$ cat config.mk
export PLATFORM = ihp-sg13g2
export DESIGN_NAME = mb_crc_serial_link
export DESIGN_NICKNAME = d
export VERILOG_FILES = /design/src/rtl/mb_crc_serial_link.sv
export SDC_FILE = /design/constraint.sdc
export NUM_CORES = 1
export LEC_CHECK = 0
export BUFFER_PORTS_ARGS = -buffer_cell sg13g2_buf_2
export CORE_MARGIN = 25
export CORE_UTILIZATION = 35
export CTS_CLUSTER_DIAMETER = 120
export DETAILED_ROUTE_END_ITERATION = 6
export PLACE_DENSITY = 0.54
export SLEW_MARGIN = 10
export SYNTH_ARGS = -nofsm -noshare
export SYNTH_HDL_FRONTEND = slang
export SYNTH_SLANG_ARGS = --single-unit
export TNS_END_PERCENT = 30
$ cat constraint.sdc
create_clock -name CLK -period 0.9 [get_ports CLK]
set_input_delay 0.09 -clock CLK [delete_from_list [all_inputs] [get_ports CLK]]
set_output_delay 0.09 -clock CLK [all_outputs]
set_load 0.01 [all_outputs]
$ cat src/rtl/mb_crc_serial_link.sv
// Serial CRC link: a framed transmitter with optional single-bit error injection,
// and an independent receiver that recomputes the CRC and holds the result.
`timescale 1ns/1ps

module mb_crc_serial_link #(
  parameter int                DATA_W   = 8,
  parameter int                CRC_W    = 3,
  parameter logic [CRC_W-1:0]  POLY     = 3'b011,
  parameter logic [CRC_W-1:0]  CRC_INIT = '0
) (
  input  logic                                  CLK,
  input  logic                                  CLEAR_bar,
  input  logic                                  Enable,
  input  logic                                  Start,
  input  logic [DATA_W-1:0]                     Data_in,
  input  logic                                  Err_Inject,
  input  logic [$clog2(DATA_W+CRC_W)-1:0]       Err_Pos,
  output logic                                  Busy,
  output logic                                  Tx_Out,
  output logic                                  Tx_Valid,
  input  logic                                  Rx_In,
  input  logic                                  Rx_Valid,
  input  logic                                  Rx_Abort,
  output logic [DATA_W-1:0]                     Rx_Data,
  output logic                                  Rx_Done,
  output logic                                  Error
);

  // state  | meaning
  // S_IDLE | no frame; waits for Enable & Start
  // S_DATA | payload bits on the line, MSB first, CRC accumulating
  // S_CRC  | CRC register shifted out MSB first
  typedef enum logic [1:0] {S_IDLE, S_DATA, S_CRC} tx_state_t;

  localparam int FRAME_W = DATA_W + CRC_W;
  localparam int CNT_W   = $clog2(FRAME_W);
  localparam logic [CNT_W-1:0] LAST_DATA = CNT_W'(DATA_W - 1);
  localparam logic [CNT_W-1:0] LAST_BIT  = CNT_W'(FRAME_W - 1);

  function automatic logic [CRC_W-1:0] crc_step(input logic [CRC_W-1:0] crc, input logic b);
    logic fb;
    fb = crc[CRC_W-1] ^ b;
    return {crc[CRC_W-2:0], 1'b0} ^ (fb ? POLY : '0);
  endfunction

  tx_state_t          r_state, w_state_nxt;
  logic [DATA_W-1:0]  r_shreg, w_shreg_nxt;
  logic [CRC_W-1:0]   r_crc, w_crc_nxt;
  logic [CNT_W-1:0]   r_bitcnt, w_bitcnt_nxt;
  logic               r_inj, w_inj_nxt;
  logic [CNT_W-1:0]   r_err_pos, w_err_pos_nxt;
  logic               w_inj_hit;

  always_ff @(posedge CLK or negedge CLEAR_bar) begin
    if (!CLEAR_bar) begin
      r_state   <= S_IDLE;
      r_shreg   <= '0;
      r_crc     <= CRC_INIT;
      r_bitcnt  <= '0;
      r_inj     <= 1'b0;
      r_err_pos <= '0;
    end else begin
      r_state   <= w_state_nxt;
      r_shreg   <= w_shreg_nxt;
      r_crc     <= w_crc_nxt;
      r_bitcnt  <= w_bitcnt_nxt;
      r_inj     <= w_inj_nxt;
      r_err_pos <= w_err_pos_nxt;
    end
  end

  always_comb begin
    w_state_nxt   = r_state;
    w_shreg_nxt   = r_shreg;
    w_crc_nxt     = r_crc;
    w_bitcnt_nxt  = r_bitcnt;
    w_inj_nxt     = r_inj;
    w_err_pos_nxt = r_err_pos;
    case (r_state)
      S_IDLE: begin
        if (Enable && Start) begin
          w_state_nxt   = S_DATA;
          w_shreg_nxt   = Data_in;
          w_crc_nxt     = CRC_INIT;
          w_bitcnt_nxt  = '0;
          w_inj_nxt     = Err_Inject;
          w_err_pos_nxt = Err_Pos;
        end
      end
      S_DATA: begin
        if (Enable) begin
          // CRC always sees the true payload bit; injection only corrupts the line
          w_crc_nxt    = crc_step(r_crc, r_shreg[DATA_W-1]);
          w_shreg_nxt  = {r_shreg[DATA_W-2:0], 1'b0};
          w_bitcnt_nxt = r_bitcnt + CNT_W'(1);
          if (r_bitcnt == LAST_DATA) w_state_nxt = S_CRC;
        end
      end
      S_CRC: begin
        if (Enable) begin
          w_crc_nxt    = {r_crc[CRC_W-2:0], 1'b0};
          w_bitcnt_nxt = r_bitcnt + CNT_W'(1);
          if (r_bitcnt == LAST_BIT) begin
            w_state_nxt  = S_IDLE;
            w_bitcnt_nxt = '0;
          end
        end
      end
      default: w_state_nxt = S_IDLE;
    endcase
  end

  // An out-of-range Err_Pos never equals bitcnt, so it disables inversion
  assign w_inj_hit = r_inj & (r_bitcnt == r_err_pos);

  always_comb begin
    Tx_Out = 1'b0;
    case (r_state)
      S_DATA:  Tx_Out = r_shreg[DATA_W-1] ^ w_inj_hit;
      S_CRC:   Tx_Out = r_crc[CRC_W-1] ^ w_inj_hit;
      default: Tx_Out = 1'b0;
    endcase
  end

  assign Busy     = (r_state != S_IDLE);
  assign Tx_Valid = (r_state != S_IDLE);

  logic [CNT_W-1:0]  r_rcnt;
  logic [DATA_W-1:0] r_rshreg;
  logic [CRC_W-1:0]  r_rcrc;
  logic [DATA_W-1:0] r_rx_data;
  logic              r_rx_done;
  logic              r_error;
  logic [CRC_W-1:0]  w_rcrc_step;
  logic              w_rx_last;

  assign w_rcrc_step = crc_step(r_rcrc, Rx_In);
  assign w_rx_last   = (r_rcnt == LAST_BIT);

  always_ff @(posedge CLK or negedge CLEAR_bar) begin
    if (!CLEAR_bar) begin
      r_rcnt    <= '0;
      r_rshreg  <= '0;
      r_rcrc    <= CRC_INIT;
      r_rx_data <= '0;
      r_rx_done <= 1'b0;
      r_error   <= 1'b0;
    end else begin
      r_rx_done <= 1'b0;
      if (Rx_Abort) begin
        r_rcnt <= '0;
        r_rcrc <= CRC_INIT;
      end else if (Rx_Valid) begin
        if (r_rcnt <= LAST_DATA) r_rshreg <= {r_rshreg[DATA_W-2:0], Rx_In};
        // The last bit is always a CRC bit, so rshreg is already complete here
        if (w_rx_last) begin
          r_rx_done <= 1'b1;
          r_rx_data <= r_rshreg;
          r_error   <= |w_rcrc_step;
          r_rcnt    <= '0;
          r_rcrc    <= CRC_INIT;
        end else begin
          r_rcnt <= r_rcnt + CNT_W'(1);
          r_rcrc <= w_rcrc_step;
        end
      end
    end
  end

  assign Rx_Data = r_rx_data;
  assign Rx_Done = r_rx_done;
  assign Error   = r_error;

endmodule

-- Word level (Yosys, flattened, before mapping)
Cells that the tools add are included.
Widths: inputs -> output; s select.
- register bits: 47
- eq/ne operators: 11
- muxes and demuxes: 30
- $lt $le $gt $ge: 1
- reduce and logical (&&, ||, !) cells: 13
- bitwise gates (word level): 8
- $add $sub $neg: 2
- operators with widths (cell ; number):
    $mux 4 ; 7
    $mux 3 ; 6
    $mux 8 ; 2
    $pmux 8 s2 ; 1
    $mux 2 ; 7
    $pmux 4 s3 ; 1
    $ne 2x2->1 const B ; 5
    $pmux 3 s3 ; 1
    $reduce_and 3->1 ; 3
    $add 4x1->4 const B ; 2
    $eq 4x4->1 const B ; 2
    $pmux 2 s3 ; 1
    $reduce_bool 2->1 ; 3
    $xor 3x2->3 ; 2
    $reduce_and 5->1 ; 1
    $eq 4x3->1 const B ; 1
    $eq 4x4->1 ; 1
    $le 4x3->1 const B ; 1
    $reduce_and 4->1 ; 1
    $xor 1x1->1 ; 4
    $mux 1 ; 3
    $reduce_bool 3->1 ; 1
    $reduce_or 3->1 ; 1
    $eq 2x1->1 const B ; 1
    7 further kinds ; 7

-- Logic depth before layout (Yosys ltp)
Gate-level depths: netlist of run 1.
- depth after elaboration: 6
- depth in mapped cells: 6
- mapped depth without buffers: 5

-- Least setup slack after synthesis of run 1
OpenSTA, ideal clock, no wires.
- path kind: flip-flop to flip-flop
- start: register r_state[0]
- end: register r_bitcnt[3]
- stages on the path, launching flop included: 7
- path buffers: 2
- setup slack: 0.023 ns
- arrival: 0.749 ns
- period minus slack after synthesis: 0.877 ns
- cell sequence: dfrbpq_1 buf_16 or3_1 nand3_1 buf_4 nand3b_1 o21ai_1
- cells in the longest elaborated chain, start to end: 3
- elaborated cells between the ends (all ways): 9
- those cells by class: 5 x eq/ne; 1 x mux; 3 x reduce/logical
- ends and longest elaborated chain (element ; line ; RTL):
    start: declaration ; 46 ; tx_state_t r_state, w_state_nxt;
    start signal: assignment ; 63 ; r_state <= w_state_nxt;
    $eq 2x1->1 (tied with other cells) ; 79 ; case (r_state)
    $ne 2x2->1 (no line) / $reduce_bool 3->1 (equally long branches) ; -- ;
    $reduce_and 4->1 (no line) ; -- ;
    end signal: assignment ; 66 ; r_bitcnt <= w_bitcnt_nxt;
    end: declaration ; 49 ; logic [CNT_W-1:0] r_bitcnt, w_bitcnt_nxt;
Parallel ways exist; a longest one is shown, timed or not.
A chain may end at the register's enable or synchronous reset.

-- Final worst setup path of run 1
- start: register r_bitcnt[1]
- end: output port Tx_Out
- cells in the longest elaborated chain, start to end: 4
- elaborated cells between the ends (all ways): 5
- those cells by class: 1 x eq/ne; 1 x mux; 3 x bitwise
- ends and longest elaborated chain (element ; line ; RTL):
    $eq 4x4->1 (*) ; 114 ; assign w_inj_hit = r_inj & (r_bitcnt == r_err_pos);
    $and 1x1->1 (*) ; 114 ;
    $xor 1x1->1, on equally long branches ; 120, 119 ;
    $pmux 1 s2 (*) ; 118 ; case (r_state)
    end: declaration ; 19 ; output logic Tx_Out,
Mark *: on every way between the ends. The rest lies on a longest branch, timed or not.

==> results of run 1 <==
-- final timing paths --
path                                  start           end  cells past startpoint  slack, ps
max in group asynchronous         CLEAR_bar  r_err_pos[0]                      3        500
worst min register to register        Error         Error                      2        290
worst min-delay path             Data_in[0]    r_shreg[0]                      3         40
min in group asynchronous         CLEAR_bar    Rx_Data[0]                      1         60
worst max register to register  r_bitcnt[1]   r_bitcnt[1]                      8        -50
worst max-delay path            r_bitcnt[1]        Tx_Out                      6       -220
-- stage by stage --
step	hold slack (ps)	instance area, sq um	total power [mW]	setup slack, ps
after global placement	278	4590	5.43	-27.7
after CTS	32.9	4800	6.34	-225
after floorplan	187	4060	4.98	23.4
after detailed placement	282	4590	5.44	-73.5
after global routing	20.2	5030	6.99	-309
final	41.6	5030	6.60	-217
-- sequential cells by signal, summed over array words and instances (netlist names) --
register,cells
Rx_Done,1
r_inj,1
Rx_Data,8
r_rshreg,8
r_state,2
r_shreg,8
r_rcnt,4
r_err_pos,4
r_crc,3
r_bitcnt,4
Error,1
r_rcrc,3
-- layout by cell type (no fill, tap or decap), drive strengths merged --
cell	n
nor4	2
or2	1
or3	2
a22oi	8
mux2	21
xor2	6
buf	92
nand3	3
nor2	19
xnor2	3
a21o	1
and2	8
nor3	9
inv	13
nand2b	4
a21oi	21
o21ai	13
dfrbpq	47
nand3b	1
nor2b	4
nand2	18
-- cell families after synthesis --
kind of cell / synth area share
muxes: 0.0938
buffers and inverters: 0.0540
AOI/OAI and AO/OA: 0.102
DFF: 0.567
and+or+nand+nor: 0.152
xor gates and xnor gates: 0.0321
-- critical path, delay by kind of cell (launching register included) --
| kind | cells | cell delay (ps) |
|---|---|---|
| AND/OR/NAND/NOR | 4 | 390 |
| flip-flops | 1 | 200 |
| buffers and inverters | 1 | 80 |
| XOR/XNOR | 1 | 110 |
-- layout make-up --
class / instances / area share
sequential: 47 / 0.460
multi-input combinational: 144 / 0.326
timing repair buffer: 83 / 0.172
clock buffer: 9 / 0.0260
inverter: 12 / 0.0152
clock inverter: 1 / 0.00108
-- layer usage --
layer	wire length, um	vias to the layer above	GRT usage
Metal2	3910	728	0.103
Metal3	2790	8	0.0601
Metal4	26	0	0
Metal5	0	-	0
Metal1	-	933	-
-- timing repair --
item / CTS / global route
gates resized for setup: 11 / 35
pin swaps: 5 / 14
endpoints found under the setup margin: 23 / 33
setup buffers: 4 / 5
-- where the power goes --
group | switching [mW] | internal, mW
clock | 0.443 | 0.371
combinational | 0.865 | 1.03
sequential | 0.259 | 3.64
total | 1.57 | 5.04
==> results.md, run 1 <==
- Status: finished, violations left
- Remaining Overflow, GRT: 0
- Tcrit/Tclk final: 1.24
- Final design utilization: 0.444
- GP Congestion: 0.460
- # rows: 28
- Initial antenna violation count: 0
- Die area: 24900 sq um
- Post-Synthesis Cells: 213
- Tap Cells: 0
- Fin. max-slew vios: 0
- Drt via density: 5.64
- H-tree depth: 3
- Filler cell count: 708
- Post-synth cell types: 28
- Cell accounting for the most synthesized area: dfrbpq_1
- Failing checks: setup timing
- Actual slew at the worst max-slew pin: 192 ps
- Global-route wire length before repair: 10.8 mm
- Chip Width: 158 um
- Worst-Skew Late Latency: 230 ps
- Vias in the first global route: 1810
- CP Launch Type: flop
- Syn nets: 233
- IO Pins: 33
- Drt total wl: 6.73 mm
- #FFs+latches synth: 47
- Critical path arrival: 1030 ps
- PD cells: 1310 nW/um^2
- Vias: 1669
- Total of warnings raised by yosys: 1
- Mean Syn Cell Area: 19.1 sq um
- # DRC: 0
- Setup Total Neg Slack: -269 ps
- Fraction of layout cells with a size suffix above 1: 0.328
- Hold-fix buffers, CTS: 0
- Maximum buffer depth of the clock tree: 2
- CTS tree: built
- Area Growth Syn to Fin: 23.7%
- Critical path, cell by cell: xor2_1 -> nor3_2 -> nand2_2 -> nor3_2 -> or3_1 -> buf_2
- Worst-path fanout max: 2
- Multi-input gate area: 1640 sq um
- Skew final: 6.77 ps
- N_diodes: 0
- Total GRT Usage: 0.0395
- Max-Cap Viols: 0
- Critical path endpoint category: output pin
- Total CTS buffers: 9
- Number of placed cells counting well taps: 279
- Register area share after synthesis: 0.567
- WP data required: 810 ps
- Setup ws final: -217 ps
- Routed Antenna Nets: 0
- Synth area leaders: dfrbpq_1 (57%), mux2_1 (9.4%), a21oi_1 (4.5%)
- Port bufs: 32
- Synth top cells by count: dfrbpq_1 (47), mux2_1 (21), a21oi_1 (20)
- Pins over their fanout limit: 0
- Clock transition at the registers of the reported paths: 50 ps
- Slowest CP cell: dfrbpq_2
- WL per Instance: 22.7 um
- Final setup vio count: 3
- Drt pass-1 iters: 4
- Final min period: 1120 ps
- Largest net degree at the start of global routing: 9
- Storage cell area: 2310 sq um
- RSZ-0062 raised after global routing: true
- Critical Path Most Common Cell: nor3_2
- Yosys top cell area share: 0.567
- Fin. Hold Viols: 0
- Die height: 158 um
- Hold Path Class: input port to flop
- Clock Sinks: 47
- Final std cells w/o fill: 296
- Root Driver: buf_4
- Final-stage net count: 317
- F_max: 895 MHz
- Final HPWL DP: 5.01 mm
- Setup CP Type: flop to output pin
- Initial Util: 0.359
- Crit-path max cell delay: 200 ps
- Slew HR: 0.924
- VDD IR-drop max: 12.1 mV
- Synth Flop Type: dfrbpq_1
- Lkg Pwr: 419 nW
- Core ar.: 11300 sq um
- Detailed Route Iter0 Violations: 102
- Mapped cell area: 4060 sq um
- Most frequent cell after synthesis: dfrbpq_1
Note: power is estimated with default switching activity, not from simulation.
==> run 2: changes to the inputs <==
--- a/config.mk
+++ b/config.mk
@@ -6,6 +6,7 @@
 export NUM_CORES = 1
 export LEC_CHECK = 0
 export BUFFER_PORTS_ARGS = -buffer_cell sg13g2_buf_2
+export CORE_ASPECT_RATIO = 0.75
 export CORE_MARGIN = 25
 export CORE_UTILIZATION = 35
 export CTS_CLUSTER_DIAMETER = 120
==> results.md, run 2 (same netlist as run 1, synthesis figures left out) <==
- Actual slew at the worst max-slew pin: 247 ps (+55.4 ps)
- Vias: 1723 (+3.2%)
- Port bufs: 32 (unchanged)
- Failing checks: setup timing
- Max-Cap Viols: 0 (unchanged)
- RSZ-0062 raised after global routing: true
- H-tree depth: 3 (unchanged)
- WHS Path Cells: 2 (-1)
- Worst-Skew Late Latency: 240 ps (about the same)
- Drt total wl: 7.12 mm (+5.8%)
- # rows: 24 (-14%)
- Hold_sp: Err_Pos[1]
- Worst r2r src: r_bitcnt[1]
- Place WS: -64.5 ps (+9.00 ps)
- R2R Path End: r_bitcnt[3]
- Tcrit/Tclk final: 1.24 (+0.00389)
- Fin. max-slew vios: 0 (unchanged)
- # DRC: 0 (unchanged)
- Routed Antenna Nets: 0 (unchanged)
- CTS tree: built
- Fraction of layout cells with a size suffix above 1: 0.293 (-0.0345)
- Clock transition at the registers of the reported paths: 50 ps (about the same)
- Initial Util: 0.362 (+0.00301)
- Worst-path fanout max: 3 (+1)
- Global-route wire length before repair: 11.1 mm (+2.6%)
- Core ar.: 11200 sq um (-0.83%)
- Hold Path Class: input port to flop
- Skew final: 10.3 ps (+3.55 ps)
- Chip Width: 174 um (+11%)
- Slew HR: 0.902 (-0.0221)
- GP Congestion: 0.494 (+7.3%)
- Total GRT Usage: 0.0391 (-0.000371)
- Highest-count cells in the layout ignoring fill and taps: dfrbpq_1 (42), buf_1 (40), buf_2 (38)
- Remaining Overflow, GRT: 0 (unchanged)
- Critical path endpoint category: output pin
- FF-to-FF setup slack: -70 ps (-20 ps)
- Lkg Pwr: 409 nW (-2.2%)
- Area Growth Syn to Fin: 25.7%
- Final setup vio count: 6 (+3)
- Drt pass-1 iters: 4 (unchanged)
- IO Pins: 33 (unchanged)
- PD cells: 1290 nW/um^2 (-1.7%)
- Routed wl Metal4: 32 um (+23%)
- Final-stage net count: 328 (+3.5%)
- Commonest non-fill, non-tap cell in the layout: dfrbpq_1
- WL per Instance: 23.2 um (+2.0%)
- Status: finished, violations left
- Detailed Route Iter0 Violations: 95 (-6.9%)
- Root Driver: buf_4
- Drt via density: 5.61 (-0.46%)
- VDD IR-drop max: 10.0 mV (-17%)
- Fin. Hold Viols: 0 (unchanged)
- Critical path arrival: 1030 ps (about the same)
- F_max: 892 MHz (-0.31%)
- Clock Sinks: 47 (unchanged)
- Largest net degree at the start of global routing: 9 (unchanged)
- Final min period: 1120 ps (+3.50 ps)
- N_diodes: 0 (unchanged)
- Pins over their fanout limit: 0 (unchanged)
- Die area: 25000 sq um (+0.45%)
- Die height: 143 um (-9.1%)
- Metal3 routed WL: 3.39 mm (+21%)
- Setup ws final: -220 ps (-3.50 ps)
- Maximum buffer depth of the clock tree: 2 (unchanged)
- WP data required: 810 ps (about the same)
- Vias in the first global route: 1855 (+2.5%)
- Total Power: 6.60 mW (about the same)
- R2R depth: 6 (-2)
- Initial antenna violation count: 0 (unchanged)
- Final HPWL DP: 5.18 mm (+3.3%)
- End of the worst hold path: r_err_pos[1]
- Setup CP Type: flop to output pin
- Total CTS buffers: 9 (unchanged)
- Metal2 WL: 3.70 mm (-5.4%)
- CP Launch Type: flop
- Tap Cells: 0 (unchanged)
-- run 2: changes by cell type in the layout (fill, tap and decap cells not counted), sizes merged --
cell and change:
buf +9, dlygate4sd3 +2
-- run 2: cell type report --
class	instances	area, sq um
multi-input combinational	144	1630
clock inverter	1	5.44
fill	690	6130
timing repair buffer	94	962
sequential	47	2310
inverter	12	72.6
clock buffer	9	131
-- run 2: power breakdown --
group	switching (mW)	internal [mW]
combinational	0.838	1.00
clock	0.477	0.372
sequential	0.275	3.64
total	1.59	5.01
-- run 2: how the worst max path moves through the flow --
stage | start | endpoint | slack [ps]
2_1_floorplan | r_state[0] | r_bitcnt[3] | 20
3_3_place_gp | r_state[1] | r_bitcnt[0] | -70
3_5_place_dp | r_state[1] | r_bitcnt[0] | -60
4_1_cts | r_bitcnt[0] | Tx_Out | -230
5_1_grt | r_bitcnt[1] | Tx_Out | -310
6_report | r_bitcnt[1] | Tx_Out | -220
-- run 2: worst max-delay path, cell delays in order, from the launching register on --
cell and delay (ps):
dfrbpq_2 200, xor2_1 110, nor3_2 140, a22oi_1 90, or3_1 160, buf_2 90
-- run 2: what timing repair did --
action,in CTS,in global routing
pin swaps,4,13
hold endpoints to repair,0,1
setup buffers,5,8
setup endpoints to repair,13,28
hold buffers,0,2
resized for setup,8,25
-- run 2: layer usage --
layer,part of all wire,up-vias,track usage
Metal1,-,951,-
Metal2,0.52,764,0.0898
Metal3,0.48,8,0.0692
Metal4,0.0045,0,0
Metal5,0,-,0
-- run 2: per-stage QoR --
step | instance area (sq um) | instances | utilization | hold WS (ps) | TNS, ps
6_report | 5110 | 307 | 0.455 | 38.0 | -429
2_1_floorplan | 4060 | 213 | - | 187 | 0
4_1_cts | 4880 | 297 | 0.434 | 3.25 | -550
3_5_place_dp | 4680 | 282 | 0.416 | 260 | -175
5_1_grt | 5110 | 307 | 0.455 | 9.19 | -1220
3_3_place_gp | 4680 | 282 | 0.416 | 260 | -129
